===== config.mk =====
export PLATFORM = ihp-sg13g2
export DESIGN_NAME = piece_queue
export DESIGN_NICKNAME = d
export VERILOG_FILES = /design/src/rtl/piece_queue.sv
export SDC_FILE = /design/constraint.sdc
export NUM_CORES = 1
export LEC_CHECK = 0
export BUFFER_PORTS_ARGS = -buffer_cell sg13g2_buf_2
export CAP_MARGIN = 20
export CORE_AREA = 20 20 83 86
export CTS_BUF_LIST = sg13g2_buf_4
export DETAILED_ROUTE_END_ITERATION = 6
export DIE_AREA = 0 0 103 106
export GPL_ROUTABILITY_DRIVEN = 0
export MAX_ROUTING_LAYER = Metal4
export PLACE_DENSITY = 0.74
export SLEW_MARGIN = 20
export SYNTH_ARGS = -nofsm -noshare
export SYNTH_HDL_FRONTEND = slang
export SYNTH_SLANG_ARGS = --single-unit

===== constraint.sdc =====
create_clock -name clock -period 2.3 [get_ports clock]
set_clock_uncertainty 0.2 [all_clocks]
set_input_delay 0.115 -clock clock [delete_from_list [all_inputs] [get_ports clock]]
set_output_delay 0.115 -clock clock [all_outputs]
set_load 0.01 [all_outputs]

===== src/rtl/piece_queue.sv =====
// Tetris piece FIFO: buffers legal LFSR indices and presents a spawn head plus a
// preview entry. Optional feature macro: PIECE_NO_REPEAT_EN (reject one immediate repeat).
module piece_queue #(
  parameter int DEPTH = 4,
  parameter int CW    = 3
) (
  input  logic          clock,
  input  logic          resetn,
  input  logic [2:0]    rand_in,
  input  logic          req,
  output logic          piece_valid,
  output logic [2:0]    piece_type,
  output logic [15:0]   piece_mask,
  output logic          next_valid,
  output logic [2:0]    next_type,
  output logic [CW-1:0] count,
  output logic          filling
);

  typedef enum logic {FILL, READY} stateType;

  stateType      stateQ, stateNext;
  logic [2:0]    entryQ    [DEPTH];
  logic [2:0]    entryNext [DEPTH];
  logic [CW-1:0] countQ, countNext;
  logic [CW-1:0] wrIdx;
  logic          sampleSeen;
  logic          accepted;
  logic          doEnq;
  logic          doPop;

  function automatic logic [15:0] maskOf(input logic [2:0] pieceIdx);
    case (pieceIdx)
      3'd0:    maskOf = 16'h0F00;
      3'd1:    maskOf = 16'h6600;
      3'd2:    maskOf = 16'h4E00;
      3'd3:    maskOf = 16'h6C00;
      3'd4:    maskOf = 16'hC600;
      3'd5:    maskOf = 16'h2E00;
      default: maskOf = 16'h0000;
    endcase
  endfunction

  // A sample is only considered while filling with room left; indices 6/7 are dropped.
  assign sampleSeen = (stateQ == FILL) && (rand_in <= 3'd5) && (countQ < CW'(DEPTH));
  assign doEnq      = sampleSeen && accepted;
  assign doPop      = req && (countQ != '0);
  assign wrIdx      = doPop ? countQ - CW'(1) : countQ;

`ifdef PIECE_NO_REPEAT_EN
  logic [2:0] lastAccepted;
  logic       retryPending;

  // A repeat of the last accepted piece is bounced once; a second repeat goes through.
  assign accepted = !((rand_in == lastAccepted) && !retryPending);

  always_ff @(posedge clock or negedge resetn) begin
    if (!resetn) begin
      lastAccepted <= 3'd7;
      retryPending <= 1'b0;
    end else if (sampleSeen) begin
      if (accepted) begin
        lastAccepted <= rand_in;
        retryPending <= 1'b0;
      end else begin
        retryPending <= 1'b1;
      end
    end
  end
`else
  assign accepted = 1'b1;
`endif

  // NOTE: every variable assigned in always_comb gets a default first so no latch is inferred.
  always_comb begin
    entryNext = entryQ;
    if (doPop) begin
      for (int i = 0; i < DEPTH - 1; i++) entryNext[i] = entryQ[i+1];
      entryNext[DEPTH-1] = 3'd0;
    end
    if (doEnq) begin
      for (int i = 0; i < DEPTH; i++)
        if (CW'(i) == wrIdx) entryNext[i] = rand_in;
    end
  end

  always_comb begin
    countNext = countQ;
    case ({doEnq, doPop})
      2'b10:   countNext = countQ + CW'(1);
      2'b01:   countNext = countQ - CW'(1);
      default: countNext = countQ;
    endcase
  end

  // READY exactly while the queue is full; a pop drops straight back to FILL.
  always_comb begin
    stateNext = (countNext == CW'(DEPTH)) ? READY : FILL;
  end

  // NOTE: the entry array is small and must read as type 0 after reset, so it is reset
  // alongside the control state rather than left as an unreset memory.
  always_ff @(posedge clock or negedge resetn) begin
    if (!resetn) begin
      stateQ <= FILL;
      countQ <= '0;
      for (int i = 0; i < DEPTH; i++) entryQ[i] <= 3'd0;
    end else begin
      // NOTE: sequential state uses non-blocking assignments so all registers update together.
      stateQ <= stateNext;
      countQ <= countNext;
      entryQ <= entryNext;
    end
  end

  always_comb begin
    filling     = (stateQ == FILL);
    count       = countQ;
    piece_valid = (countQ != '0);
    next_valid  = (countQ > CW'(1));
    piece_type  = entryQ[0];
    next_type   = entryQ[1];
    piece_mask  = piece_valid ? maskOf(entryQ[0]) : 16'h0000;
  end

endmodule


==> qor.txt <==
Placed Instances: 126
Max Fclk: 662 MHz
Worst reg2reg setup slack: 790 ps
Via density: 5.84
Least-Margin Pin Slew: 264 ps
Worst Setup SP: count[2]$_DFF_PN0_
Die W: 103 µm
Most frequent cells in the layout: 24 x buf_2, 21 x mux2_1, 16 x dfrbpq_1
Port Buf Inserts: 24
Via Count: 789
Final hold violations: 0
Core Region: 3770 µm²
GRT Max-Usage Layer: Metal2
Worst path most repeated cell: mux2_1
Die height: 106 µm
Final Cycle Share: 0.657
Register area: 784 µm²
VDD IR max: 2.32 mV
Starting DRC count in detailed routing: 65
CP Cell Sequence: nor3_2, inv_4, nand2_1, buf_1, mux2_1, mux2_1
Area share of the largest cell type after synthesis: 0.423
Clk sinks: 16
Routed wire per std cell: 26.2 µm
Reg2Reg Depth: 6
Root Buffer: buf_4
Residual DRC: 0
Initial core utilization: 0.491
Cells after Synth: 106
Tap Cells: 0
Headroom to the max-slew limit: 0.895
Sequential fraction of the synthesis area: 0.423
Hold Crit Class: input pin to flip-flop
# IOs: 34
Setup crit end kind: flip-flop
Total power: 0.00118 W
Metal4 Use GR: 0
Worst setup path end: entryQ[5]$_DFF_PN0_
Post-synthesis instance area: 1850 µm²
Fin Setup TNS: 0 ps
Cell Rows: 16
Post-DP HPWL: 2830 µm
Post-synth top area cell: dfrbpq_1
Initial antenna violation count: 0
Hold-fix buffers at CTS: 4
Run status: complete, no violations
Fin area: 2130 µm²
RR Startpoint: count[2]$_DFF_PN0_
Mapped Avg Cell Area: 17.5 µm²
Yosys cell types: 28
Final Worst Setup Slack: 790 ps
Crit Path Class: flip-flop to flip-flop
Global route overflow: 0
Max Cap Violations: 0
Metal2 WL: 1820 µm
Number of inserted diodes: 0
Die area: 10900 µm²
Inserted Clock Buffers: 5
Crit path DAT: 1380 ps
CP Data Required Time: 2170 ps
First-pass GRT wire length: 5480 µm
Number of global-route vias before repair: 833
Placed Area: 1990 µm²
Number of routed nets with antenna violations: 0
Clock latency on the worst-skew pair: 180 ps
Period minus WS final: 1510 ps
Most common cell after layout, fill and taps aside: buf_2
Post-route insts no fill: 135
Metal3 global-route usage: 0.0744
Share of cells above drive strength 1: 0.237
Drt pass-1 iters: 4
Worst slack, placed: 799 ps
Largest net degree at the start of global routing: 9
Pins over their fanout limit: 0
Htree depth: 2
Overall global routing resource usage: 0.0677
RSZ-0062 raised after global routing: no
FF+latch count, synth: 16
# setup viols final: 0
Metal4 wire len: 54 µm
YS warnings: 1
Metal2 Usage GRT: 0.126
Fillcell total: 217
Slew Limit Fails: 0
R2R Path End: entryQ[5]$_DFF_PN0_
Clock Path Buffers: 2
Synth-to-Final Area Change: 15.0%
Layout Nets: 143
Crit-path slowest cell: nor3_2
Post-Route WL: 3540 µm
Largest fanout on the critical path: 8
Number of gates resized after CTS: 0
Clock transition at path regs: 40 ps
PwrDens: 554 nW/µm²
Metal3 WL post-DR: 1670 µm
Multi-input gate area: 856 µm²
Top post-synthesis cells by area: dfrbpq_1 42%, mux2_1 21%, buf_1 5.9%, buf_8 3.8%, and2_1 2.9%
Leak: 114 nW
# Post-CTS Setup Buffers: 0
Max incr delay on CP: 260 ps
CTS tree: built
Startpoint types: flip-flop
[logic make-up after synthesis]
group	after synthesis	share of synthesized area
and+or+nand+nor	31	0.167
buffers and inverters	22	0.112
muxes	21	0.205
DFF	16	0.423
AOI/OAI and AO/OA	12	0.0655
xor gates and xnor gates	3	0.0235
other	1	0.00391
[stage by stage]
step	hold slack, ps	utilization
after floorplan	12.0	-
after global placement	95.1	0.528
after detailed placement	92.6	0.528
after CTS	63.1	0.565
after global routing	105	0.565
final	61.7	0.565
[layer usage]
| layer | part of all wire | vias to the layer above |
|---|---|---|
| Metal1 | - | 420 |
| Metal5 | 0 | - |
| Metal3 | 0.47 | 14 |
| Metal2 | 0.51 | 355 |
| Metal4 | 0.015 | 0 |
[state kept, by name, summed over array words and instances (netlist names)]
register,flops
count,3
entryQ,6
next_type,3
piece_type,3
stateQ,1
[cell usage after synthesis (all sizes together)]
| cell | instances |
|---|---|
| nor2 | 3 |
| nand2 | 2 |
| nor3 | 1 |
| nand2b | 4 |
| buf | 18 |
| nand4 | 1 |
| tielo | 1 |
| inv | 4 |
| nor2b | 2 |
| and4 | 2 |
| a221oi | 1 |
| nand3b | 1 |
| or4 | 1 |
| and2 | 6 |
| xor2 | 1 |
| xnor2 | 2 |
| or2 | 2 |
| mux2 | 21 |
| nand3 | 3 |
| and3 | 2 |
| a22oi | 1 |
| nor4 | 1 |
| a21oi | 5 |
| o21ai | 5 |
| dfrbpq | 16 |
[worst min path at each step]
stage	from	end	slack, ps	cells past startpoint
finish	req	count[2]$_DFF_PN0_	60	4
global route	req	count[2]$_DFF_PN0_	100	4
CTS	req	count[2]$_DFF_PN0_	60	4
detailed placement	resetn	entryQ[5]$_DFF_PN0_	90	1
global placement	resetn	entryQ[5]$_DFF_PN0_	100	1
floorplan	resetn	count[0]$_DFF_PN0_	10	0
[power by group]
part / switching [W] / internal (W)
clock: 0.0000645 / 0.0000796
combinational: 0.000222 / 0.000239
sequential: 0.0000644 / 0.000510
total: 0.000351 / 0.000829
[final cells by class]
| class | count | area share |
|---|---|---|
| multi-input combinational | 67 | 0.402 |
| clock buffer | 5 | 0.0340 |
| sequential | 16 | 0.368 |
| tie | 9 | 0.0306 |
| inverter | 4 | 0.0128 |
| timing repair buffer | 34 | 0.153 |
[worst max-delay path: cells and delay by family, from the launching register on]
kind | cells | cell delay (ps)
buffers and inverters | 2 | 280
DFF | 1 | 240
and+or+nand+nor | 2 | 350
muxes | 2 | 320
Power figures use the tool's default switching activity.
